[src/rtl/dm_icb_seq.sv]
// Single-outstanding ICB master that feeds the debug module's system-side register port.
// Requests are queued in a small FIFO and issued one at a time; each yields read data or a timeout error.
module dm_icb_seq #(
  parameter int unsigned DEPTH   = 4,
  parameter int unsigned TIMEOUT = 255
) (
  input  logic        clk,
  input  logic        rst,
  input  logic        req_valid,
  output logic        req_ready,
  input  logic [11:0] req_addr,
  input  logic        req_read,
  input  logic [31:0] req_wdata,
  output logic        rsp_valid,
  input  logic        rsp_ready,
  output logic [31:0] rsp_rdata,
  output logic        rsp_err,
  output logic        icb_cmd_valid,
  input  logic        icb_cmd_ready,
  output logic [11:0] icb_cmd_addr,
  output logic        icb_cmd_read,
  output logic [31:0] icb_cmd_wdata,
  input  logic        icb_rsp_valid,
  output logic        icb_rsp_ready,
  input  logic [31:0] icb_rsp_rdata,
  output logic        busy
);

  localparam int unsigned AW = $clog2(DEPTH);
  localparam int unsigned CW = (TIMEOUT == 0) ? 1 : $clog2(TIMEOUT + 1);
  localparam int unsigned EW = 45;

  typedef enum logic [1:0] {IDLE, CMD, RSP, DONE} state_t;

  state_t          state, state_nxt;
  logic [EW-1:0]   mem [DEPTH];
  logic [AW-1:0]   wptr, rptr;
  logic [AW:0]     fcnt;
  logic [CW-1:0]   tcnt;
  logic            stale;
  logic            full, empty, push, pop, cmd_hs, rsp_hs, tmo;

  assign full      = (fcnt == (AW+1)'(DEPTH));
  assign empty     = (fcnt == '0);
  assign req_ready = ~full;
  assign push      = req_valid & ~full;

  assign icb_cmd_valid = (state == CMD);
  assign icb_rsp_ready = (state == RSP) | stale;
  assign rsp_valid     = (state == DONE);
  assign busy          = ~empty | (state != IDLE) | stale;

  // State register
  always_ff @(posedge clk) begin
    if (rst) state <= IDLE;
    else     state <= state_nxt;
  end

  // Next-state and per-cycle handshake decode
  always_comb begin
    state_nxt = state;
    pop       = 1'b0;
    cmd_hs    = 1'b0;
    rsp_hs    = 1'b0;
    tmo       = 1'b0;
    case (state)
      IDLE: if (!empty && !stale) begin
        pop       = 1'b1;
        state_nxt = CMD;
      end
      CMD: if (icb_cmd_ready) begin
        cmd_hs    = 1'b1;
        state_nxt = RSP;
      end
      RSP: begin
        // A response arriving on the deadline cycle still wins over the timeout
        if (icb_rsp_valid) begin
          rsp_hs    = 1'b1;
          state_nxt = DONE;
        end else if ((TIMEOUT != 0) && (tcnt == CW'(TIMEOUT))) begin
          tmo       = 1'b1;
          state_nxt = DONE;
        end
      end
      DONE: if (rsp_ready) state_nxt = IDLE;
      default: state_nxt = IDLE;
    endcase
  end

  // FIFO storage, no reset needed: entries are only read after being written
  always_ff @(posedge clk) begin
    if (push) mem[wptr] <= {req_addr, req_read, req_wdata};
  end

  // Pointers, occupancy, command registers, timeout counter, response and stale tracking
  always_ff @(posedge clk) begin
    if (rst) begin
      wptr          <= '0;
      rptr          <= '0;
      fcnt          <= '0;
      tcnt          <= '0;
      stale         <= 1'b0;
      icb_cmd_addr  <= '0;
      icb_cmd_read  <= 1'b0;
      icb_cmd_wdata <= '0;
      rsp_rdata     <= '0;
      rsp_err       <= 1'b0;
    end else begin
      if (push) wptr <= wptr + AW'(1);
      if (pop) begin
        rptr <= rptr + AW'(1);
        {icb_cmd_addr, icb_cmd_read, icb_cmd_wdata} <= mem[rptr];
      end
      if (push && !pop)      fcnt <= fcnt + (AW+1)'(1);
      else if (pop && !push) fcnt <= fcnt - (AW+1)'(1);

      if (cmd_hs)
        tcnt <= '0;
      else if ((state == RSP) && !rsp_hs && !tmo && (tcnt != '1))
        tcnt <= tcnt + CW'(1);

      if (rsp_hs) begin
        rsp_rdata <= icb_cmd_read ? icb_rsp_rdata : 32'd0;
        rsp_err   <= 1'b0;
      end else if (tmo) begin
        rsp_rdata <= 32'd0;
        rsp_err   <= 1'b1;
      end

      // A timed-out response may still arrive later; swallow exactly one
      if (tmo)
        stale <= 1'b1;
      else if (stale && (state != RSP) && icb_rsp_valid)
        stale <= 1'b0;
    end
  end

endmodule

[config.mk]
export PLATFORM = ihp-sg13g2
export DESIGN_NAME = dm_icb_seq
export DESIGN_NICKNAME = d
export VERILOG_FILES = /design/src/rtl/dm_icb_seq.sv
export SDC_FILE = /design/constraint.sdc
export NUM_CORES = 1
export LEC_CHECK = 0
export ABC_CLOCK_PERIOD_IN_PS = 1400
export BUFFER_PORTS_ARGS = -buffer_cell sg13g2_buf_2
export CORE_MARGIN = 18
export CORE_UTILIZATION = 55
export DETAILED_ROUTE_END_ITERATION = 8
export GPL_TIMING_DRIVEN = 0
export PLACE_DENSITY = 0.79
export REMOVE_ABC_BUFFERS = 1
export SLEW_MARGIN = 10
export SYNTH_ARGS = -nofsm -noshare
export SYNTH_HDL_FRONTEND = slang
export SYNTH_SLANG_ARGS = --single-unit
[constraint.sdc]
create_clock -name clk -period 1.4 [get_ports clk]
set_input_delay 0.07 -clock clk [delete_from_list [all_inputs] [get_ports clk]]
set_output_delay 0.07 -clock clk [all_outputs]
set_load 0.005 [all_outputs]
==> results of run 1 <==
[cell type report]
type | instances | area, um2
fill | 1712 | 12100
inverter | 4 | 21.8
clock buffer | 49 | 2030
tie | 276 | 2000
multi-input combinational | 557 | 8250
sequential | 276 | 13500
timing repair buffer | 354 | 3850
clock inverter | 1 | 10.9
[layer usage]
| layer | wire (um) | track usage | share of wire |
|---|---|---|---|
| Metal5 | 0 | 0 | 0 |
| Metal4 | 1290 | 0.00375 | 0.029 |
| Metal3 | 20100 | 0.161 | 0.45 |
| Metal2 | 23500 | 0.252 | 0.52 |
[what timing repair did]
| item | in CTS | in global routing |
|---|---|---|
| pin swaps | 3 | 3 |
| setup buffers | 4 | 7 |
| gates resized for setup | 64 | 18 |
| hold buffers | 80 | 0 |
| cloned | 0 | 0 |
| endpoints found under the setup margin | 211 | 180 |
| hold endpoints to repair | 215 | 0 |
[placed cells by master, fill, tap and decap left out, types with 3 or more instances in the layout]
cell,n
buf_16,40
o21ai_1,3
nand2b_1,5
dlygate4sd3_1,80
mux2_1,184
and4_1,5
nand3b_1,7
inv_1,4
mux4_1,45
nor2b_1,6
nand2_1,101
buf_2,195
tiehi,276
buf_4,17
xnor2_1,4
nor2_1,14
and2_1,8
dfrbpq_1,274
a22oi_1,32
buf_8,14
a21oi_1,55
buf_1,57
nand3_1,5
a21oi_2,32
nand2_2,31
[worst max path at each step]
stage	slack, ns	to
floorplan	-0.94	mem[1][0]$_DFFE_PP_
CTS	0.003	mem[3][2]$_DFFE_PP_
detailed placement	-0.68	mem[2][2]$_DFFE_PP_
finish	0.08	mem[3][2]$_DFFE_PP_
global placement	-2.33	mem[1][39]$_DFFE_PP_
global route	0.002	mem[1][19]$_DFFE_PP_
[cells by family (layout without fill, tap and decap cells)]
group | count (synthesis) | count (layout) | share of synthesized area
mux | 229 | 229 | 0.217
other cells | 1 | 276 | 0.000312
compound gates | 125 | 125 | 0.0594
xor+xnor | 5 | 5 | 0.00312
flops | 276 | 276 | 0.582
buf+inv | 76 | 408 | 0.0629
simple gates | 198 | 198 | 0.0750
[power breakdown]
group	total, uW	switching (uW)	internal [uW]
combinational	5100	2150	2950
clock	6980	2370	4610
sequential	14200	737	13500
[sequential cells by signal, summed over array words and instances, names as in the netlist]
| register | count |
|---|---|
| rptr | 2 |
| mem | 180 |
| rsp_rdata | 32 |
| stale | 1 |
| wptr | 2 |
| tcnt | 8 |
| icb_cmd_addr | 12 |
| icb_cmd_read | 1 |
| icb_cmd_wdata | 32 |
| fcnt | 3 |
| state | 2 |
| rsp_err | 1 |
[worst max-delay path, delay by kind of cell (launching register included)]
kind	cells	cell delay [ns]
AO/OA/AOI/OAI	1	0.16
buffers and inverters	3	0.36
flip-flops	1	0.22
multiplexers	1	0.16
AND/OR/NAND/NOR	2	0.29
[through the flow]
step,TNS [ns],power [uW],cell area [um2],hold WS (ns),cells
after detailed placement,-38.00,19100,26000,0.282,1378
after global routing,0,27200,29700,0.0626,1517
after floorplan,-149.00,17700,23800,0.120,1113
after CTS,0,26300,29600,0.0449,1510
final,0,26300,29700,0.0753,1517
after global placement,-377.13,18700,25300,0.280,1278
==> impl_results.md, run 1 <==
* Maximum Capacitance Violations at 0
* WL/cell at 29.6 um
* Syn_area_per_cell at 25.5 um2
* Detailed Route Iter0 Violations at 440
* Mapped Cells at 910
* Core area at 41800 um2
* CP Launch Type: flip-flop
* Chip height at 242 um
* Maximum VDD drop at 16.4 mV
* Synth cell count leaders: dfrbpq_1 (276), mux2_1 (184), nand2_1 (102)
* Yosys warns at 1
* Ports at between 150 and 200
* Clock Path Buffers at 3
* R2R depth at 7
* Pwr Density at ~890 nW/um2
* CTS sink cnt at 276
* Row count at 54
* CP cell instances: nor2_2, a21oi_2, and3_2, buf_4, buf_8, buf_8, mux2_1
* # nets final at 1596
* Slowest cell delay on critical path at ~0.22 ns
* Vias at 8545
* Hold Crit Class: input pin to flip-flop
* Initial core utilization at 0.556
* Port-buffer cells at approximately 170
* Drt via density at ~5.6
* Residual DRC at 0
* Root Buffer: buf_8
* Dominant synthesized flop cell: dfrbpq_1
* Gr ovfl total at 0
* Pin count of the biggest net entering global routing at 9
* Least-Margin Pin Slew at 0.432 ns
* Hold path endpoint: state[0]$_SDFFE_PP0P_
* Hold Startpoint: icb_cmd_ready
* Final setup viols at 0
* Synth area leaders: dfrbpq_1 (58%), mux2_1 (14%), mux4_1 (7.4%)
* RSZ-0062 raised after global routing: no
* Sequential fraction of the synthesis area at 0.582
* WHS Path Cells at 4
* DIE AREA at 58400 um2
* Drt pass-1 iters at 4
* Worst reg2reg startpoint: fcnt[0]$_SDFFE_PP0P_
* Mapped Area at 23200 um2
* Synth top area share at 0.582
* Arrival time worst endpoint at 1.51 ns
* Min Tclk post-route at 1.32 ns
* CP Max Fanout at 8
* H-Tree Depth at 3
* Crit path from: fcnt[0]$_SDFFE_PP0P_
* DIE WIDTH at 242 um
* Yosys top cell by area: dfrbpq_1
* RR Endpoint: mem[3][2]$_DFFE_PP_
* Synth Register Bits at 276
* Max-fanout violation count at 0
* Number of antenna-violating nets in the routed design at 0
* Setup ws final at 0.0751 ns
* Max-slew headroom at 0.828
* Critical path endpoint category: flip-flop
* GRT Total Usage at 0.102
* R2R setup slack at 0.08 ns
* Status: completed
* Post-Route WL at 44.9 mm
* Post-route clock period utilization at 0.946
* GPL Wtd Cong at 0.491
* Final hold vios at 0
* First-pass GRT wire length at approximately 70 mm
* Number of global-route vias before repair at 9143
* Pins Over Slew Limit at 0
* Core Util, Final at 0.710
* CTS buffer count at between 40 and 50
* Synth cell types at 38
* Antenna cells at 0
* Setup Skew at 0.00977 ns
* Static leakage at 1.00 uW
* DP Worst Slack at -0.682 ns
* Worst-path clk slew at 0.03 ns
* Dpl hpwl at approximately 32 mm
* Initial antenna violation count at 0
* Share of cells above drive strength 1 at 0.223
* Worst Path Required at 1.58 ns
* FMAX at between 0.7 and 0.8 GHz
* CTS tree: done
* CP max stage cell: dfrbpq_2
* Tap cells at 0
* Crit path kind: flip-flop to flip-flop
* Cell with the most instances after synthesis: dfrbpq_1
* Top cell by count, worst path: buf_8
* P&R area growth vs syn at 27.8%
* Clock latency on the worst-skew pair at approximately 0.31 ns
Note: power is estimated with default switching activity, not from simulation.
==> run 2, diff against run 1 <==
Settings changed: CORE_UTILIZATION 55 to 50, PLACE_DENSITY 0.79 to 0.72.
==> run 2 against run 1 <==
Effect of this change:
- combinational power about the same
- largest cell class unchanged
- highest routed layer is now Metal5
- sequential power about the same
- design area grew 0.12%
- clock power hardly changed
- global-route usage is 1.1 points lower
- final cell count is essentially flat
==> impl_results.md, run 2 (same netlist as run 1, synthesis figures left out) <==
* Status: completed
* H-Tree Depth at 3
* Dpl hpwl at about 31 mm
* Ports at 166
* CTS tree: done
* Residual DRC at 0
* Max-fanout violation count at 0
* Vias at 8489
* CP Launch Type: flip-flop
* Chip height at 252 um
* GPL Wtd Cong at 0.486
* Number of antenna-violating nets in the routed design at 0
* Drt pass-1 iters at 4
* Clock latency on the worst-skew pair at 0.31 ns
* # nets final at 1595
* WL/cell at around 29 um
* P_int at 21100 uW
* Core area at between 40000 and 50000 um2
* Core Util, Final at 0.653
* Max-slew headroom at 0.834
* Max reg flops at 180
* Critical path endpoint category: flip-flop
* CTS sink cnt at 276
* DIE WIDTH at 252 um
* Post-route clock period utilization at 0.931
* Initial core utilization at 0.511
* Final setup viols at 0
* Antenna cells at 0
* Part of the power in registers at 0.540
* GRT Total Usage at 0.0909
* Min Tclk post-route at around 1.3 ns
* Row count at 56
* Pin count of the biggest net entering global routing at 9
* Leading cell types in the layout, fill and taps excluded: tiehi (276), dfrbpq_1 (274), buf_2 (190)
* FMAX at 0.767 GHz
* Pwr Density at 884 nW/um2
* Setup Skew at 0.00853 ns
* Port-buffer cells at roughly 170
* Number of global-route vias before repair at 9062
* Maximum Capacitance Violations at 0
* First-pass GRT wire length at 66.9 mm
* Post-Route WL at 44.5 mm
* Arrival time worst endpoint at about 1.5 ns
* Drt via density at 5.60
* Biggest regs: mem: 180 flops, icb_cmd_wdata: 32 flops, rsp_rdata: 32 flops
* Net switching power at 5220 uW
* Most common cell after layout, fill and taps aside: tiehi
* CTS buffer count at 44
* Switching share of power at 0.199
* Final hold vios at 0
* Clock Power Share at 0.265
* Least-Margin Pin Slew at around 0.42 ns
* Top reg by flops: mem
* Clock Path Buffers at 3
* DIE AREA at 63300 um2
* Share of cells above drive strength 1 at 0.223
* Detailed Route Iter0 Violations at 350
* Comb power frac at 0.195
* Worst-path clk slew at 0.03 ns
* Static leakage at 1.23 uW
* Root Buffer: buf_8
* P&R area growth vs syn at 27.9%
* Pins Over Slew Limit at 0
* Setup_tns at 0 ns
* RSZ-0062 raised after global routing: no
* Tap cells at 0
* CP Max Fanout at 8
* Crit path kind: flip-flop to flip-flop
* Initial antenna violation count at 0
* Hold Crit Class: input pin to flip-flop
* Hold WS at 0.0692 ns
* Worst Path Required at 1.57 ns
* Maximum VDD drop at around 33 mV
* Gr ovfl total at 0
-- run 2: final timing paths --
path / depth (start not counted) / to / from / slack (ns)
worst max register to register: 8 / icb_cmd_wdata[11]$_SDFFE_PP0P_ / state[1]$_SDFFE_PP0P_ / 0.1
worst max-delay path: 8 / icb_cmd_wdata[11]$_SDFFE_PP0P_ / state[1]$_SDFFE_PP0P_ / 0.1
worst min register to register: 2 / icb_cmd_wdata[15]$_SDFFE_PP0P_ / icb_cmd_wdata[15]$_SDFFE_PP0P_ / 0.29
worst min-delay path: 5 / fcnt[0]$_SDFFE_PP0P_ / req_valid / 0.07
-- run 2: repair_timing --
item,4_1_cts,5_1_grt
setup endpoints to repair,180,154
hold buffers,81,0
pin swaps,3,2
setup buffers,7,6
gates resized for setup,62,19
endpoints found under the hold margin,215,0
-- run 2: area by class of cell --
type,count,area (um2)
tie,276,2000
clock buffer,49,2030
fill,2026,15800
multi-input combinational,557,8260
timing repair buffer,353,3890
inverter,4,21.8
sequential,276,13500
clock inverter,1,10.9
-- run 2: layer usage --
metal | global-route usage | wire length (um) | up-vias
Metal1 | - | - | 4478
Metal2 | 0.223 | 23700 | 3885
Metal4 | 0.000755 | 679 | 4
Metal5 | 0 | 9 | -
Metal3 | 0.148 | 20100 | 122
-- run 2: through the flow --
step	worst slack [ns]	std cells	instance area, um2	total power, uW
floorplan	-0.938	1113	23800	17700
global placement	-2.34	1278	25300	18700
detailed placement	-0.574	1374	26000	19100
CTS	0.000755	1510	29600	26300
global route	0.00216	1516	29700	27200
finish	0.0964	1516	29700	26300
-- run 2: power by group through the flow --
stage | Clock [uW] | Combinational [uW] | Sequential [uW]
after floorplan | 0 | 3430 | 14300
after global placement | 0 | 4260 | 14500
after detailed placement | 0 | 4810 | 14300
after CTS | 7020 | 5090 | 14200
after global routing | 7310 | 5560 | 14400
final | 6970 | 5120 | 14200
-- run 2: critical path: stages (launching register included) --
cell and delay [ns]:
dfrbpq_1 0.18, buf_2 0.12, nor3_2 0.13, buf_4 0.15, and2_2 0.14, buf_4 0.13, buf_4 0.14, nand2_1 0.08
a21oi_1 0.09
==> run 3, diff against run 2 <==
--- a/config.mk
+++ b/config.mk
@@ -11,2 +11,3 @@
 export CORE_UTILIZATION = 50
+export CTS_BUF_LIST = sg13g2_buf_16
 export DETAILED_ROUTE_END_ITERATION = 8
==> constraint.sdc (replaced) <==
create_clock -name clk -period 1.4 [get_ports clk]
set_input_delay 0.21 -clock clk [delete_from_list [all_inputs] [get_ports clk]]
set_output_delay 0.21 -clock clk [all_outputs]
set_load 0.005 [all_outputs]
==> run 3 against run 2 <==
Effect of this change:
- flip-flop and latch count did not move
- largest cell class unchanged
- routed wire length is 5.6% lower
- first-iteration DRC count down 25%
- design area shrank 3.9%
- register-to-register slack is essentially flat
- sequential share of layout area is 1.8 points higher
- combinational power is 3% lower
- critical path depth decreased by 1
- clock power increased by 7.7%
- global-route usage fell by 0.50 points
- non-clock buffer count fell by 85
==> impl_results.md, run 3 (same netlist as run 1, synthesis figures left out) <==
* Status: completed
* Root Buffer: buf_16
* Clock Path Buffers at 3
* H-Tree Depth at 3
* Post-route clock period utilization at 0.926
* Antenna cells at 0
* Clock latency on the worst-skew pair at 0.26 ns
* Leading cell types in the layout, fill and taps excluded: tiehi (276), dfrbpq_1 (274), buf_2 (188)
* RR Endpoint: mem[3][10]$_DFFE_PP_
* Setup_tns at 0 ns
* CTS tree: done
* DIE AREA at 63300 um2
* Vias at 7994
* Initial antenna violation count at 0
* Dpl hpwl at 31.4 mm
* R2R depth at 7
* Setup Skew at 0.00656 ns
* P&R area growth vs syn at 23.0%
* Max-slew headroom at 0.831
* Area of the multi-input gates at 8260 um2
* Share of cells above drive strength 1 at 0.236
* Pins Over Slew Limit at 0
* # nets final at 1510
* Ports at 166
* FMAX at 0.771 GHz
* Number of antenna-violating nets in the routed design at 0
* Maximum Capacitance Violations at 0
* Post-Route WL at 42.0 mm
* Max-fanout violation count at 0
* Final setup viols at 0
* Detailed Route Iter0 Violations at 263
* Hold Crit Class: input pin to flip-flop
* CTS buffer count at 44
* Worst-path clk slew at around 0.020 ns
* Pwr Density at 933 nW/um2
* Pin count of the biggest net entering global routing at 9
* Total chip power at ~27000 uW
* WL/cell at around 30 um
* Final hold vios at 0
* Layout fillers at 2151
* Row count at 56
* Arrival time worst endpoint at 1.44 ns
* Cell Count Post-Placement at 1374
* Worst reg2reg startpoint: fcnt[2]$_SDFFE_PP0P_
* Static leakage at 1.27 uW
* Tap cells at 0
* Biggest regs: mem: 180 flops, icb_cmd_wdata: 32 flops, rsp_rdata: 32 flops
* RSZ-0062 raised after global routing: no
* Critical path endpoint category: flip-flop
* First-pass GRT wire length at 63.1 mm
* Drt pass-1 iters at 4
* Residual DRC at 0
* GPL Wtd Cong at 0.486
* CTS sink cnt at roughly 280
* DIE WIDTH at 252 um
* Hold WS at between 0.15 and 0.2 ns
* Worst Path Required at 1.54 ns
* Number of global-route vias before repair at 8704
* GRT Total Usage at 0.0859
* DP Worst Slack at -0.574 ns
* Hold path endpoint: rsp_rdata[25]$_SDFFE_PP0P_
* Gr ovfl total at 0
* Port-buffer cells at 165
* Setup ws final at 0.104 ns
* CP Launch Type: flip-flop
* WHS Path Cells at 3
* Most common cell after layout, fill and taps aside: tiehi
* Drt via density at about 5.6
* Maximum VDD drop at ~18 mV
* Initial core utilization at 0.511
* Least-Margin Pin Slew at 0.425 ns
* Crit path kind: flip-flop to flip-flop
* Hold Startpoint: icb_rsp_rdata[25]
* Min Tclk post-route at around 1.3 ns
* Register area at 13500 um2
* Max reg flops at 180
* Core area at ~46000 um2
* R2R setup slack at 0.10 ns
* Top reg by flops: mem
* Post-Layout Cell Count at 1431
* Chip height at 252 um
* CP Max Fanout at 8
-- run 3: critical path, cell delays in order, from the launching register on --
cell	delay [ns]
dfrbpq_1	0.18
buf_2	0.11
a21oi_2	0.14
and3_2	0.21
buf_4	0.15
buf_8	0.11
buf_8	0.10
mux2_1	0.16
-- run 3: how the worst max path moves through the flow --
stage / start / endpoint / slack (ns) / depth (start not counted)
after floorplan: fcnt[0]$_SDFFE_PP0P_ / mem[1][0]$_DFFE_PP_ / -0.94 / 4
after global placement: fcnt[0]$_SDFFE_PP0P_ / mem[1][39]$_DFFE_PP_ / -2.34 / 4
after detailed placement: fcnt[0]$_SDFFE_PP0P_ / mem[3][10]$_DFFE_PP_ / -0.57 / 7
after CTS: fcnt[2]$_SDFFE_PP0P_ / mem[0][19]$_DFFE_PP_ / 0.003 / 7
after global routing: state[1]$_SDFFE_PP0P_ / icb_cmd_wdata[24]$_SDFFE_PP0P_ / 0.002 / 8
final: fcnt[2]$_SDFFE_PP0P_ / mem[3][10]$_DFFE_PP_ / 0.10 / 7
-- run 3: repair_timing --
item / CTS / global route
endpoints found under the hold margin: 0 / 0
resized for setup: 62 / 20
gates cloned: 0 / 0
setup buffers: 7 / 2
pin swaps: 3 / 2
setup endpoints to repair: 188 / 150
hold buffers: 0 / 0
-- run 3: area by class of cell --
cell class                      count  share of cell area
Timing Repair Buffer              268              0.0888
Inverter                            4            0.000762
Clock buffer                       49              0.0778
Tie cell                          276              0.0701
Sequential cell                   276               0.473
Clock inverter                      1            0.000381
Multi-Input combinational cell    557               0.289
-- run 3: where the power goes --
part	switching, uW	total (uW)	internal [uW]
clock network	2420	7510	5090
logic	2110	4950	2840
registers	718	14200	13500
-- run 3: through the flow --
stage,area (um2),utilization
after global routing,28600,0.628
after floorplan,23800,-
after detailed placement,26000,0.571
final,28600,0.628
after CTS,28500,0.626
after global placement,25300,0.556
-- run 3: metal layers --
| layer | share of wire | GRT usage | wire length (um) |
|---|---|---|---|
| Metal3 | 0.47 | 0.145 | 19600 |
| Metal4 | 0.0030 | 0 | 127 |
| Metal5 | 0 | 0 | 0 |
| Metal2 | 0.53 | 0.205 | 22200 |
